File: config.mk
export PLATFORM = asap7
export DESIGN_NAME = wb_arbiter2
export DESIGN_NICKNAME = d
export VERILOG_FILES = /design/src/rtl/wb_arbiter_pkg.sv /design/src/rtl/wb_bus_watchdog.sv /design/src/rtl/wb_arbiter2.sv
export SDC_FILE = /design/constraint.sdc
export NUM_CORES = 1
export LEC_CHECK = 0
export BUFFER_PORTS_ARGS = -buffer_cell BUFx2_ASAP7_75t_R
export CAP_MARGIN = 0
export CORE_MARGIN = 1
export CORE_UTILIZATION = 30
export CORNER = WC
export DETAILED_ROUTE_END_ITERATION = 6
export PLACE_DENSITY = 0.81
export SETUP_SLACK_MARGIN = 50.0
export SLEW_MARGIN = 10
export SYNTH_ARGS = -nofsm -noshare
export SYNTH_HDL_FRONTEND = slang
export SYNTH_SLANG_ARGS = --single-unit
File: constraint.sdc
# times in ps, capacitances in fF
create_clock -name clk_i -period 490 [get_ports clk_i]
set_input_delay 73.5 -clock clk_i [delete_from_list [all_inputs] [get_ports clk_i]]
set_output_delay 73.5 -clock clk_i [all_outputs]
set_load 10 [all_outputs]
File: src/rtl/wb_arbiter_pkg.sv
// Shared types for the two-master Wishbone arbiter and its bus watchdog.
package wb_arbiter_pkg;

  typedef enum logic [1:0] {
    IDLE   = 2'd0,
    GRANT0 = 2'd1,
    GRANT1 = 2'd2
  } arb_state_e;

  typedef struct packed {
    logic        cyc;
    logic        stb;
    logic        we;
    logic [31:0] adr;
    logic [3:0]  sel;
    logic [31:0] dat;
  } wb_req_t;

  localparam wb_req_t WB_REQ_IDLE = '0;

  // Counter must reach TIMEOUT_CYCLES without wrapping; keep at least one bit.
  function automatic int unsigned wd_cnt_width(input int unsigned timeout);
    int unsigned w;
    w = $clog2(timeout + 1);
    return (w == 0) ? 1 : w;
  endfunction

endpackage

File: src/rtl/wb_bus_watchdog.sv
// Wishbone bus watchdog: raises a one-cycle ERR when a strobed access has gone
// unanswered for TIMEOUT_CYCLES cycles. TIMEOUT_CYCLES = 0 disables it.
module wb_bus_watchdog
  import wb_arbiter_pkg::*;
#(
  parameter int unsigned TIMEOUT_CYCLES = 255
) (
  input  logic clk_i,
  input  logic rst_i,
  input  logic cyc_i,
  input  logic stb_i,
  input  logic ack_i,
  input  logic err_i,
  input  logic rty_i,
  output logic wd_err_o
);

  localparam int unsigned   CW      = wd_cnt_width(TIMEOUT_CYCLES);
  localparam logic [CW-1:0] LIMIT   = CW'(TIMEOUT_CYCLES);
  localparam logic          ENABLED = (TIMEOUT_CYCLES != 0);

  logic [CW-1:0] cnt_q, cnt_d;
  logic          waiting;

  always_comb begin
    waiting  = cyc_i & stb_i & ~(ack_i | err_i | rty_i);
    wd_err_o = ENABLED & waiting & (cnt_q == LIMIT);
    cnt_d    = '0;
    // Clearing on wd_err keeps the counter from ever exceeding LIMIT.
    if (ENABLED && waiting && !wd_err_o) begin
      cnt_d = cnt_q + 1'b1;
    end
  end

  always_ff @(posedge clk_i or posedge rst_i) begin
    if (rst_i) begin
      cnt_q <= '0;
    end else begin
      cnt_q <= cnt_d;
    end
  end

endmodule

File: src/rtl/wb_arbiter2.sv
// Two-master Wishbone B4 classic arbiter: CYC-locked round-robin tenures,
// combinational request mux / response routing, and a bus watchdog.
module wb_arbiter2
  import wb_arbiter_pkg::*;
#(
  parameter int unsigned TIMEOUT_CYCLES = 255
) (
  input  logic        clk_i,
  input  logic        rst_i,
  input  logic        m0_cyc_i,
  input  logic        m0_stb_i,
  input  logic        m0_we_i,
  input  logic [31:0] m0_adr_i,
  input  logic [31:0] m0_dat_i,
  input  logic [3:0]  m0_sel_i,
  output logic [31:0] m0_dat_o,
  output logic        m0_ack_o,
  output logic        m0_err_o,
  output logic        m0_rty_o,
  input  logic        m1_cyc_i,
  input  logic        m1_stb_i,
  input  logic        m1_we_i,
  input  logic [31:0] m1_adr_i,
  input  logic [31:0] m1_dat_i,
  input  logic [3:0]  m1_sel_i,
  output logic [31:0] m1_dat_o,
  output logic        m1_ack_o,
  output logic        m1_err_o,
  output logic        m1_rty_o,
  output logic        s_cyc_o,
  output logic        s_stb_o,
  output logic        s_we_o,
  output logic [31:0] s_adr_o,
  output logic [31:0] s_dat_o,
  output logic [3:0]  s_sel_o,
  input  logic [31:0] s_dat_i,
  input  logic        s_ack_i,
  input  logic        s_err_i,
  input  logic        s_rty_i,
  output logic [1:0]  grant_o,
  output logic        timeout_o
);

  arb_state_e state_q, state_d;
  logic       last_owner_q, last_owner_d;
  wb_req_t    req0, req1, s_req;
  logic       own0, own1;
  logic       wd_err;

  assign req0 = '{cyc: m0_cyc_i, stb: m0_stb_i, we: m0_we_i,
                  adr: m0_adr_i, sel: m0_sel_i, dat: m0_dat_i};
  assign req1 = '{cyc: m1_cyc_i, stb: m1_stb_i, we: m1_we_i,
                  adr: m1_adr_i, sel: m1_sel_i, dat: m1_dat_i};

  always_ff @(posedge clk_i or posedge rst_i) begin
    if (rst_i) begin
      state_q      <= IDLE;
      last_owner_q <= 1'b1;
    end else begin
      state_q      <= state_d;
      last_owner_q <= last_owner_d;
    end
  end

  // On contention the master that did not own the previous tenure wins.
  always_comb begin
    state_d      = state_q;
    last_owner_d = last_owner_q;
    case (state_q)
      IDLE: begin
        if (m0_cyc_i && (!m1_cyc_i || last_owner_q)) begin
          state_d      = GRANT0;
          last_owner_d = 1'b0;
        end else if (m1_cyc_i) begin
          state_d      = GRANT1;
          last_owner_d = 1'b1;
        end
      end
      GRANT0:  if (!m0_cyc_i) state_d = IDLE;
      GRANT1:  if (!m1_cyc_i) state_d = IDLE;
      default: state_d = IDLE;
    endcase
  end

  always_comb begin
    s_req   = WB_REQ_IDLE;
    grant_o = 2'b00;
    case (state_q)
      GRANT0: begin
        s_req   = req0;
        grant_o = 2'b01;
      end
      GRANT1: begin
        s_req   = req1;
        grant_o = 2'b10;
      end
      default: ;
    endcase
  end

  assign s_cyc_o = s_req.cyc;
  assign s_stb_o = s_req.stb;
  assign s_we_o  = s_req.we;
  assign s_adr_o = s_req.adr;
  assign s_sel_o = s_req.sel;
  assign s_dat_o = s_req.dat;

  wb_bus_watchdog #(
    .TIMEOUT_CYCLES(TIMEOUT_CYCLES)
  ) u_watchdog (
    .clk_i    (clk_i),
    .rst_i    (rst_i),
    .cyc_i    (s_cyc_o),
    .stb_i    (s_stb_o),
    .ack_i    (s_ack_i),
    .err_i    (s_err_i),
    .rty_i    (s_rty_i),
    .wd_err_o (wd_err)
  );

  // Responses reach only the current owner; anything seen while IDLE is dropped.
  assign own0      = (state_q == GRANT0);
  assign own1      = (state_q == GRANT1);
  assign m0_dat_o  = s_dat_i;
  assign m1_dat_o  = s_dat_i;
  assign m0_ack_o  = own0 & s_ack_i;
  assign m0_err_o  = own0 & (s_err_i | wd_err);
  assign m0_rty_o  = own0 & s_rty_i;
  assign m1_ack_o  = own1 & s_ack_i;
  assign m1_err_o  = own1 & (s_err_i | wd_err);
  assign m1_rty_o  = own1 & s_rty_i;
  assign timeout_o = wd_err;

endmodule

==> results of run 1 <==
-- cell type report --
type / instances / area, sq um / share of cell area [%]
well taps: 64 / 1.87 / 3.58
clock buffers: 4 / 0.292 / 0.559
repair buffers: 281 / 29.9 / 57.3
inverters: 5 / 0.262 / 0.503
tie cells: 11 / 0.481 / 0.923
flip-flops and latches: 11 / 4.17 / 8.00
multi-input cells: 119 / 15.2 / 29.1
-- sequential cells by signal, indices dropped and copies added (netlist names) --
name and cells:
u_watchdog.cnt_q 8, state_q 2, last_owner_q 1
-- per-stage QoR --
stage	hold WS (ps)	utilization [%]	setup WS (ps)
floorplan	82.0	-	49.8
global placement	101	48.8	44.3
detailed placement	105	48.8	36.3
CTS	43.9	65.6	6.79
global route	45.4	67.7	-2.02
finish	45.5	67.7	7.82
-- kinds of logic after synthesis --
kind of cell    Yosys count  synth area share (%)
compound gates           78                  41.7
xor+xnor                  1                 0.663
buf+inv                  89                  26.5
flops                    11                  17.2
other cells               1                 0.181
simple gates             37                  13.6
-- Yosys cell counts, drive strengths merged, types with 2 or more instances --
| cell | instances |
|---|---|
| DFFASRHQN | 11 |
| OR2 | 2 |
| AO32 | 2 |
| BUF | 84 |
| NOR2 | 3 |
| NAND2 | 6 |
| AND3 | 14 |
| AO22 | 71 |
| AND2 | 4 |
| INV | 5 |
| OR3 | 5 |
-- routing by layer --
metal | vias to the layer above | global-route usage (%)
M6 | 0 | 1.85
M7 | - | 0
M4 | 204 | 6.90
M5 | 34 | 10.3
M3 | 375 | 29.9
M1 | 1160 | -
M2 | 1676 | 23.3
-- power by group through the flow --
stage                     clock, mW  combinational [mW]  sequential (mW)
final                        0.0132               0.324           0.0172
after global routing         0.0143               0.330           0.0173
after global placement            0               0.213           0.0173
after floorplan                   0               0.191           0.0170
after detailed placement          0               0.213           0.0174
after CTS                    0.0135               0.315           0.0171
-- worst paths after layout --
path                                startpoint             endpoint  slack [ps]  cells past startpoint
setup / recovery           u_watchdog.cnt_q[2]             m0_err_o           8                      5
hold / removal                           rst_i  u_watchdog.cnt_q[1]          45                      2
hold reg to reg            u_watchdog.cnt_q[6]  u_watchdog.cnt_q[6]         111                      2
max in group asynchronous                rst_i         last_owner_q         368                      2
min in group clk_i                    m0_cyc_i           state_q[0]          48                      3
setup reg to reg           u_watchdog.cnt_q[2]  u_watchdog.cnt_q[7]          94                      6
-- timing repair --
action / in CTS / in global routing
hold buffers: 0 / 0
setup buffers: 17 / 9
pin swaps: 16 / 12
setup endpoints to repair: 76 / 75
gates resized for setup: 350 / 18
cloned: 23 / 1
==> impl_metrics.prom, run 1 <==
# TYPE chip_impl_metric gauge
chip_impl_metric{name="instances_no_fill",unit=""} 495
chip_impl_metric{name="total_length_of_routed_wires",unit="um"} 1550
chip_impl_metric{name="total_leakage_power",unit="nW"} 944
chip_impl_metric{name="maximum_number_of_pins_on_one_net_before_global_route_repair",unit=""} 13
chip_impl_metric{name="die-height",unit="um"} 11.0
chip_impl_metric{name="initial_core_util",unit="%"} 31.4
chip_impl_metric{name="finalClockSkew",unit="ps"} 4.04
chip_impl_info{name="cts_root_buffer",value="BUFx2"} 1
chip_impl_metric{name="timing_worst_slew_pin_value",unit="ps"} 151
chip_impl_metric{name="p_int",unit="mW"} 0.166
chip_impl_metric{name="route.detailed.wl_per_inst",unit="um"} 3.14
chip_impl_metric{name="dp_cells",unit=""} 441
chip_impl_info{name="postSynth.topFlopCell",value="DFFASRHQNx1"} 1
chip_impl_metric{name="sw_frac_of_total",unit="%"} 52.8
chip_impl_info{name="startpoint_kind_of_the_worst_setup_timing_path",value="flip-flop"} 1
chip_impl_metric{name="worstPathArrival",unit="ps"} 409
chip_impl_info{name="synthDominantAreaCellType",value="AO22x1"} 1
chip_impl_metric{name="power",unit="mW"} 0.354
chip_impl_metric{name="groute.usage.overall",unit="%"} 14.5
chip_impl_metric{name="antennaDiodeCount",unit=""} 0
chip_impl_metric{name="die_w",unit="um"} 11.0
chip_impl_metric{name="required",unit="ps"} 417
chip_impl_metric{name="cts_buffers",unit=""} 3
chip_impl_metric{name="area.growth.synth_to_final",unit="%"} 116
chip_impl_metric{name="final_design_area_no_fill",unit="sq um"} 52.2
chip_impl_metric{name="core_area",unit="sq um"} 77.0
chip_impl_metric{name="synthesis.area_per_instance",unit="sq um"} 0.111
chip_impl_metric{name="place_area",unit="sq um"} 37.6
chip_impl_metric{name="m3_wirelength",unit="um"} 713
chip_impl_metric{name="final_hold_viol_count",unit=""} 0
chip_impl_metric{name="power_frac_comb",unit="%"} 91.4
chip_impl_metric{name="min_period_over_period",unit="%"} 98.4
chip_impl_info{name="layout.cells.most_common",value="BUFx2"} 1
chip_impl_metric{name="drt_pass1_iterations",unit=""} 3
chip_impl_metric{name="io-pin-count",unit=""} 323
chip_impl_metric{name="synth_unique_cells",unit=""} 22
chip_impl_metric{name="overflow",unit=""} 0
chip_impl_info{name="path_delay_family",value="simple AND/OR/NAND/NOR gates"} 1
chip_impl_metric{name="seq_area_frac_synth",unit="%"} 17.2
chip_impl_metric{name="crit_path_max_incr_delay",unit="ps"} 97
chip_impl_info{name="maxUsedRoutingLayer",value="M6"} 1
chip_impl_metric{name="clk_path_buf_depth",unit=""} 2
chip_impl_metric{name="critical_path_buf_inv_count",unit=""} 1
chip_impl_metric{name="clkSlewWorstSetupHoldPaths",unit="ps"} 32
chip_impl_metric{name="routabilityCongestion",unit=""} 0.553
chip_impl_metric{name="layout_min_cycle_time",unit="ps"} 482
chip_impl_metric{name="netlist_area",unit="sq um"} 24.2
chip_impl_info{name="critical_path.endpoint_type",value="output port"} 1
chip_impl_info{name="path_cells",value="OR5x1, OR3x1, NOR2x1, AO32x1, BUFx6f"} 1
chip_impl_info{name="cts_tree",value="built"} 1
chip_impl_metric{name="seq_power_share",unit="%"} 4.8
chip_impl_info{name="most-common-layout-cells",value="176 x BUFx2, 85 x BUFx6f, 71 x AO22x2, 16 x BUFx12f, 14 x AND3x1"} 1
chip_impl_info{name="timing_worst_setup_path_type",value="flip-flop to output port"} 1
chip_impl_metric{name="final.setup.tns",unit="ps"} 0
chip_impl_metric{name="synth_cells",unit=""} 217
chip_impl_info{name="grt_setup_unrepaired",value="true"} 1
chip_impl_metric{name="postSynthRegisterBits",unit=""} 11
chip_impl_metric{name="hpwlAfterDp",unit="um"} 1080
chip_impl_metric{name="fmax",unit="MHz"} 2070
chip_impl_metric{name="drt-vias-per-instance",unit=""} 6.97
chip_impl_metric{name="m2_length",unit="um"} 401
chip_impl_metric{name="m4_wirelength",unit="um"} 211
chip_impl_info{name="result_of_the_run",value="finished, final reports clean"} 1
chip_impl_metric{name="rows",unit=""} 32
chip_impl_metric{name="clock_power_share",unit="%"} 3.7
chip_impl_metric{name="max-vdd-ir-drop",unit="mV"} 1.90
chip_impl_metric{name="cp_max_fo",unit=""} 3
chip_impl_metric{name="first_iter_violations",unit=""} 51
chip_impl_metric{name="route.detailed.drc",unit=""} 0
chip_impl_metric{name="synthesis.yosys.warnings",unit=""} 1
chip_impl_metric{name="drv_slew",unit=""} 0
chip_impl_metric{name="global_route_wire_length_before_repair",unit="um"} 2110
chip_impl_info{name="timing.critical_path.slowest_stage_cell",value="DFFASRHQNx1"} 1
chip_impl_metric{name="drv.max_cap_violation_count",unit=""} 0
chip_impl_metric{name="final_layout_size_suffix_gt1_share",unit="%"} 85.8
chip_impl_metric{name="via_count",unit=""} 3449
chip_impl_metric{name="p_sw",unit="mW"} 0.187
chip_impl_metric{name="first_global_vias",unit=""} 3265
chip_impl_metric{name="slew-limit-headroom",unit="%"} 52.8
chip_impl_metric{name="clock_tree.htree_level_count",unit=""} 1
chip_impl_info{name="min_path_type",value="input port to async pin"} 1
chip_impl_metric{name="power_density",unit="nW/um^2"} 6790
chip_impl_metric{name="synth_top_area_share",unit="%"} 38.5
chip_impl_metric{name="full_die_area",unit="sq um"} 120
chip_impl_metric{name="cts.sinks",unit=""} 11
chip_impl_metric{name="clock_latency",unit="ps"} 59
chip_impl_metric{name="timing.final.setup_violations",unit=""} 0
chip_impl_metric{name="async_flop_share",unit="%"} 100
chip_impl_metric{name="ant_nets",unit=""} 0
chip_impl_metric{name="finalNetCount",unit=""} 611
chip_impl_metric{name="n_fill_cell",unit=""} 370
chip_impl_info{name="post_synth_main_area_contributors",value="AO22x1 39%, BUFx2 24%, DFFASRHQNx1 17%"} 1
chip_impl_metric{name="io_buffers",unit=""} 226
Note: power is estimated with default switching activity, not from simulation.
==> inputs of run 2 (changes only) <==
- CAP_MARGIN: 0 -> unset
- REMOVE_ABC_BUFFERS: unset -> 1
==> impl_metrics.prom, run 2 (synthesis results as in run 1) <==
# TYPE chip_impl_metric gauge
chip_impl_metric{name="drt-vias-per-instance",unit=""} 7.39
chip_impl_metric{name="groute.usage.overall",unit="%"} 16.3
chip_impl_metric{name="die_w",unit="um"} 11.0
chip_impl_metric{name="fmax",unit="MHz"} 2030
chip_impl_metric{name="timing.final.setup_violations",unit=""} 2
chip_impl_metric{name="multiInputGateArea",unit="sq um"} 15.0
chip_impl_metric{name="full_die_area",unit="sq um"} 120
chip_impl_metric{name="min_period_over_period",unit="%"} 100
chip_impl_metric{name="finalNetCount",unit=""} 609
chip_impl_metric{name="clkSlewWorstSetupHoldPaths",unit="ps"} 31
chip_impl_metric{name="drt_pass1_iterations",unit=""} 4
chip_impl_metric{name="fin_ws",unit="ps"} -1.76
chip_impl_metric{name="max-vdd-ir-drop",unit="mV"} 2.08
chip_impl_metric{name="cts_buffers",unit=""} 3
chip_impl_metric{name="m3_wirelength",unit="um"} 678
chip_impl_metric{name="slew-limit-headroom",unit="%"} 51.0
chip_impl_metric{name="required",unit="ps"} 417
chip_impl_metric{name="cts.sinks",unit=""} 11
chip_impl_metric{name="pre_cts_slack",unit="ps"} 35.7
chip_impl_metric{name="worstRegToRegCells",unit=""} 6
chip_impl_metric{name="clk_path_buf_depth",unit=""} 2
chip_impl_metric{name="power_density",unit="nW/um^2"} 6830
chip_impl_metric{name="global_route_wire_length_before_repair",unit="um"} 2310
chip_impl_metric{name="area.growth.synth_to_final",unit="%"} 118
chip_impl_info{name="most-common-layout-cells",value="169 x BUFx2, 89 x BUFx6f, 71 x AO22x2, 18 x BUFx12f, 14 x AND3x1"} 1
chip_impl_metric{name="drv.max_cap_violation_count",unit=""} 0
chip_impl_metric{name="finish.utilization",unit="%"} 68.4
chip_impl_metric{name="antennaDiodeCount",unit=""} 0
chip_impl_metric{name="ant_nets",unit=""} 0
chip_impl_metric{name="layout_min_cycle_time",unit="ps"} 492
chip_impl_metric{name="timing_worst_slew_pin_value",unit="ps"} 157
chip_impl_metric{name="hpwlAfterDp",unit="um"} 1240
chip_impl_metric{name="route.detailed.drc",unit=""} 0
chip_impl_info{name="largest_registers",value="u_watchdog.cnt_q (8), state_q (2), last_owner_q (1)"} 1
chip_impl_metric{name="maximum_number_of_pins_on_one_net_before_global_route_repair",unit=""} 29
chip_impl_metric{name="m2_length",unit="um"} 455
chip_impl_metric{name="rows",unit=""} 32
chip_impl_metric{name="clock_latency",unit="ps"} 59
chip_impl_info{name="grt_setup_unrepaired",value="true"} 1
chip_impl_metric{name="power",unit="mW"} 0.359
chip_impl_metric{name="total_length_of_routed_wires",unit="um"} 1850
chip_impl_metric{name="first_global_vias",unit=""} 3387
chip_impl_info{name="cts_root_buffer",value="BUFx2"} 1
chip_impl_metric{name="final_layout_size_suffix_gt1_share",unit="%"} 85.8
chip_impl_metric{name="largest_reg_flops",unit=""} 8
chip_impl_metric{name="holdPathStages",unit=""} 3
chip_impl_metric{name="overflow",unit=""} 0
chip_impl_info{name="startpoint_kind_of_the_worst_setup_timing_path",value="flip-flop"} 1
chip_impl_info{name="critical_path.endpoint_type",value="output port"} 1
chip_impl_metric{name="clock_tree.htree_level_count",unit=""} 1
chip_impl_metric{name="hold_worst_slack",unit="ps"} 46.2
chip_impl_metric{name="final.setup.tns",unit="ps"} -2.79
chip_impl_metric{name="final_hold_viol_count",unit=""} 0
chip_impl_metric{name="cp_max_fo",unit=""} 2
chip_impl_metric{name="initial_core_util",unit="%"} 31.4
chip_impl_info{name="timing_worst_setup_path_type",value="flip-flop to output port"} 1
chip_impl_metric{name="die-height",unit="um"} 11.0
chip_impl_metric{name="drv_slew",unit=""} 0
chip_impl_info{name="layout.cells.most_common",value="BUFx2"} 1
chip_impl_metric{name="io-pin-count",unit=""} 323
chip_impl_metric{name="finalClockSkew",unit="ps"} 3.98
chip_impl_metric{name="total_leakage_power",unit="nW"} 971
chip_impl_info{name="failed_checks",value="setup timing"} 1
chip_impl_metric{name="via_count",unit=""} 3644
chip_impl_metric{name="final-seq-area",unit="sq um"} 4.17
chip_impl_info{name="min_path_type",value="input port to flip-flop"} 1
chip_impl_metric{name="n_fill_cell",unit=""} 354
chip_impl_info{name="cts_tree",value="built"} 1
chip_impl_metric{name="io_buffers",unit=""} 226
chip_impl_metric{name="core_area",unit="sq um"} 77.0
chip_impl_info{name="result_of_the_run",value="finished, violations left"} 1
chip_impl_metric{name="m4_wirelength",unit="um"} 409
chip_impl_metric{name="route.detailed.wl_per_inst",unit="um"} 3.76
chip_impl_metric{name="worstPathArrival",unit="ps"} 418
chip_impl_metric{name="first_iter_violations",unit=""} 36
chip_impl_metric{name="routabilityCongestion",unit=""} 0.582
chip_impl_info{name="largest-register",value="u_watchdog.cnt_q"} 1
[run 2: cell count changes in the layout (fill, tap and decap cells not counted), sizes merged]
cell and delta:
AND2 -1, BUF -1
[run 2: repair_timing]
action	in CTS	in global routing
hold buffers	0	0
gates cloned	13	5
pin swaps	24	45
setup endpoints to repair	76	77
hold endpoints to repair	0	0
setup buffers	15	13
resized for setup	313	71
[run 2: final timing paths]
path / startpoint / end / slack, ps
worst max-delay path: u_watchdog.cnt_q[1] / timeout_o / -2
worst min-delay path: m0_cyc_i / state_q[0] / 46
worst max register to register: state_q[1] / u_watchdog.cnt_q[3] / 111
worst min register to register: last_owner_q / last_owner_q / 113
max in group asynchronous: rst_i / last_owner_q / 365
min in group asynchronous: rst_i / state_q[1] / 48
[run 2: metrics by stage]
step	cell area, sq um	cells
global placement	37.6	443
CTS	48.6	475
floorplan	18.4	143
finish	52.6	493
detailed placement	37.6	443
global route	52.6	493
[run 2: area by class of cell]
class,count,area share (%)
inverters,5,0.582
tie cells,11,0.914
repair buffers,280,57.9
multi-input cells,118,28.6
clock buffers,4,0.554
flip-flops and latches,11,7.92
well taps,64,3.54
[run 2: per-layer routing]
metal | vias up | part of all wire (%) | track usage, %
M7 | - | 0 | 0
M6 | 8 | 3.3 | 6.38
M5 | 40 | 13 | 11.7
M4 | 227 | 22 | 15.8
M3 | 483 | 37 | 25.6
M2 | 1731 | 25 | 25.5
M1 | 1155 | - | -
[run 2: critical path: stages (launching register included)]
cell	delay [ps]
DFFASRHQNx1	100
OR5x1	84
BUFx3	34
OR4x1	58
INVx1	17
AND2x2	31
BUFx6f	33
[run 2: where the power goes]
| part | internal [mW] | switching (mW) |
|---|---|---|
| Sequential | 0.0155 | 0.00142 |
| Clock | 0.00642 | 0.00688 |
| Combinational | 0.149 | 0.179 |
==> inputs of run 3 (changes only) <==
- CORE_UTILIZATION: 30 -> 39
- PLACE_DENSITY: 0.81 -> 0.83
- SYNTH_HIERARCHICAL: unset -> 1
- SYNTH_MINIMUM_KEEP_SIZE: unset -> 0
==> impl_metrics.prom, run 3 <==
# TYPE chip_impl_metric gauge
chip_impl_metric{name="finalClockSkew",unit="ps"} 4.32
chip_impl_metric{name="initial_core_util",unit="%"} 39.6
chip_impl_metric{name="worstRegToRegCells",unit=""} 6
chip_impl_metric{name="total_leakage_power",unit="nW"} 879
chip_impl_metric{name="netlist_area",unit="sq um"} 39.7
chip_impl_metric{name="drt_pass1_iterations",unit=""} 5
chip_impl_info{name="min_path_type",value="input port to async pin"} 1
chip_impl_metric{name="core_area",unit="sq um"} 100
chip_impl_metric{name="timing_worst_slew_pin_value",unit="ps"} 155
chip_impl_info{name="most-common-layout-cells",value="170 x BUFx2, 115 x AND2x2, 59 x AO22x2, 37 x BUFx6f, 30 x BUFx3"} 1
chip_impl_metric{name="overflow",unit=""} 0
chip_impl_metric{name="synthesis.yosys.warnings",unit=""} 33
chip_impl_metric{name="global_route_wire_length_before_repair",unit="um"} 2400
chip_impl_info{name="critical_path.reg2reg.endpoint",value="u_watchdog/cnt_q[2]"} 1
chip_impl_metric{name="cts_buffers",unit=""} 3
chip_impl_info{name="timing_worst_setup_path_type",value="flip-flop to output port"} 1
chip_impl_metric{name="worstPathArrival",unit="ps"} 447
chip_impl_metric{name="clkSlewWorstSetupHoldPaths",unit="ps"} 30
chip_impl_metric{name="antennaDiodeCount",unit=""} 0
chip_impl_metric{name="total_length_of_routed_wires",unit="um"} 1790
chip_impl_metric{name="synthesis.area_per_instance",unit="sq um"} 0.106
chip_impl_metric{name="clock_tree.htree_level_count",unit=""} 1
chip_impl_metric{name="postSynthRegisterBits",unit=""} 11
chip_impl_metric{name="min_period_over_period",unit="%"} 106
chip_impl_metric{name="io-pin-count",unit=""} 323
chip_impl_info{name="regToRegStartpoint",value="state_q[1]"} 1
chip_impl_metric{name="clk_path_buf_depth",unit=""} 2
chip_impl_metric{name="sw_frac_of_total",unit="%"} 55.0
chip_impl_metric{name="route.detailed.wl_per_inst",unit="um"} 2.95
chip_impl_info{name="postSynth.topFlopCell",value="DFFASRHQNx1"} 1
chip_impl_metric{name="io_buffers",unit=""} 226
chip_impl_metric{name="seq_power_share",unit="%"} 4.7
chip_impl_metric{name="clock_latency",unit="ps"} 59
chip_impl_info{name="largest_registers",value="u_watchdog/cnt_q (8), state_q (2), last_owner_q (1)"} 1
chip_impl_metric{name="die-height",unit="um"} 12.1
chip_impl_metric{name="groute.usage.overall",unit="%"} 13.6
chip_impl_metric{name="drv.max_cap_violation_count",unit=""} 0
chip_impl_info{name="largest-register",value="u_watchdog/cnt_q"} 1
chip_impl_metric{name="slew-limit-headroom",unit="%"} 51.5
chip_impl_metric{name="layout_min_cycle_time",unit="ps"} 520
chip_impl_metric{name="area.growth.synth_to_final",unit="%"} 46.7
chip_impl_metric{name="finalNetCount",unit=""} 712
chip_impl_metric{name="required",unit="ps"} 417
chip_impl_metric{name="p_sw",unit="mW"} 0.194
chip_impl_metric{name="fin_ws",unit="ps"} -30.2
chip_impl_metric{name="full_die_area",unit="sq um"} 146
chip_impl_info{name="cts_root_buffer",value="BUFx2"} 1
chip_impl_metric{name="hold_buffers",unit=""} 0
chip_impl_metric{name="timing.final.setup_violations",unit=""} 3
chip_impl_metric{name="cp_max_fo",unit=""} 6
chip_impl_info{name="layout.cells.most_common",value="BUFx2"} 1
chip_impl_metric{name="max-vdd-ir-drop",unit="mV"} 3.27
chip_impl_metric{name="instances_no_fill",unit=""} 606
chip_impl_info{name="failed_checks",value="setup timing"} 1
chip_impl_metric{name="synth_cells",unit=""} 373
chip_impl_info{name="synthDominantAreaCellType",value="AND2x2"} 1
chip_impl_metric{name="p_int",unit="mW"} 0.158
chip_impl_metric{name="power_density",unit="nW/um^2"} 6050
chip_impl_metric{name="async_flop_share",unit="%"} 100
chip_impl_info{name="cts_tree",value="built"} 1
chip_impl_metric{name="hpwlAfterDp",unit="um"} 1440
chip_impl_metric{name="drv_slew",unit=""} 0
chip_impl_info{name="result_of_the_run",value="finished, violations left"} 1
chip_impl_metric{name="clock_power_share",unit="%"} 3.7
chip_impl_metric{name="drt-vias-per-instance",unit=""} 6.77
chip_impl_metric{name="fmax",unit="MHz"} 1920
chip_impl_metric{name="synth_top_area_share",unit="%"} 31.5
chip_impl_metric{name="routabilityCongestion",unit=""} 0.566
chip_impl_info{name="critical_path.endpoint_type",value="output port"} 1
chip_impl_metric{name="rows",unit=""} 37
chip_impl_metric{name="final_layout_size_suffix_gt1_share",unit="%"} 88.3
chip_impl_info{name="crit_path_start",value="state_q[1]"} 1
chip_impl_metric{name="finish.utilization",unit="%"} 58.1
chip_impl_metric{name="first_iter_violations",unit=""} 53
chip_impl_info{name="startpoint_kind_of_the_worst_setup_timing_path",value="flip-flop"} 1
chip_impl_metric{name="final.setup.tns",unit="ps"} -73.8
chip_impl_metric{name="power_frac_comb",unit="%"} 91.6
chip_impl_metric{name="regToRegSetupSlack",unit="ps"} 116
chip_impl_metric{name="die_w",unit="um"} 12.1
chip_impl_metric{name="via_count",unit=""} 4100
chip_impl_metric{name="synth_unique_cells",unit=""} 27
chip_impl_info{name="yosys.cell_count.top_type",value="AND2x2"} 1
chip_impl_info{name="ys_top_cells_by_count",value="143 x AND2x2, 85 x BUFx2, 59 x AO22x2, 11 x AO22x1, 11 x DFFASRHQNx1"} 1
chip_impl_metric{name="pre_cts_slack",unit="ps"} -6.65
chip_impl_metric{name="cts.sinks",unit=""} 11
chip_impl_metric{name="ant_nets",unit=""} 0
chip_impl_metric{name="seq_area_frac_synth",unit="%"} 10.5
chip_impl_metric{name="maximum_number_of_pins_on_one_net_before_global_route_repair",unit=""} 74
chip_impl_metric{name="final_hold_viol_count",unit=""} 0
chip_impl_metric{name="route.detailed.drc",unit=""} 0
chip_impl_metric{name="largest_reg_flops",unit=""} 8
chip_impl_info{name="post_synth_main_area_contributors",value="AND2x2 32%, AO22x2 22%, BUFx2 16%"} 1
chip_impl_metric{name="first_global_vias",unit=""} 4026
chip_impl_metric{name="dp_cells",unit=""} 592
chip_impl_info{name="grt_setup_unrepaired",value="true"} 1
==> run 3: cell families (layout without fill, tap and decap cells) <==
group / Yosys count / in the layout / synth area share (%)
AO/OA/AOI/OAI: 80 / 80 / 28.2
XOR/XNOR: 2 / 2 / 0.808
buffers and inverters: 110 / 260 / 22.5
flip-flops: 11 / 11 / 10.5
other: 2 / 11 / 0.220
AND/OR/NAND/NOR: 168 / 168 / 37.7
==> run 3: worst max-delay path, cell delays in order, from the launching register on <==
cell,delay (ps)
DFFASRHQNx1,89
BUFx3,42
BUFx6f,37
OAI22x1,26
AND4x2,56
AND4x2,55
OA211x2,45
BUFx6f,36
==> run 3: timing repair <==
action                                  in CTS  in global routing
setup buffers                                7                  1
resized for setup                          116                 86
pin swaps                                    2                 10
gates cloned                                 0                  2
endpoints found under the hold margin        0                  0
endpoints found under the setup margin      78                 79
==> run 3: cell type report <==
cell class	count	area [sq um]
flip-flops and latches	11	4.17
repair buffers	248	22.6
tie cells	11	0.481
inverters	8	0.408
fillers	505	42.1
well taps	74	2.16
clock buffers	4	0.292
multi-input cells	250	28.1
==> run 3: worst max path at each step <==
| stage | slack (ps) | depth (start not counted) | endpoint |
|---|---|---|---|
| 2_1_floorplan | -569 | 5 | m0_err_o |
| 3_3_place_gp | -3 | 6 | m0_err_o |
| 3_5_place_dp | -7 | 6 | m0_err_o |
| 4_1_cts | -29 | 7 | m1_err_o |
| 5_1_grt | -43 | 7 | m0_err_o |
| 6_report | -30 | 7 | m0_err_o |
==> run 3: metrics by stage <==
stage                     power, mW  cell area [sq um]  hold WS (ps)
after floorplan               0.237               31.5          54.4
after global placement        0.291               51.2          87.2
after detailed placement      0.293               51.2          87.7
after CTS                     0.333               55.7          20.4
after global routing          0.362               58.2          19.6
final                         0.353               58.2          22.7
==> run 3: power groups by stage <==
stage          Combinational (mW)  Clock, mW  Sequential [mW]
4_1_cts                     0.303     0.0134           0.0166
5_1_grt                     0.331     0.0140           0.0168
3_5_place_dp                0.275          0           0.0181
6_report                    0.323     0.0131           0.0166
2_1_floorplan               0.208          0           0.0288
3_3_place_gp                0.273          0           0.0179
==> run 3: layer usage <==
layer  wire, um  GRT usage, %  vias up
M7           11         0.742        -
M5          295          12.5       25
M4          351          12.9      230
M1            -             -     1495
M2          425          19.6     1942
M3          654          21.4      398
M6           48          3.58       10
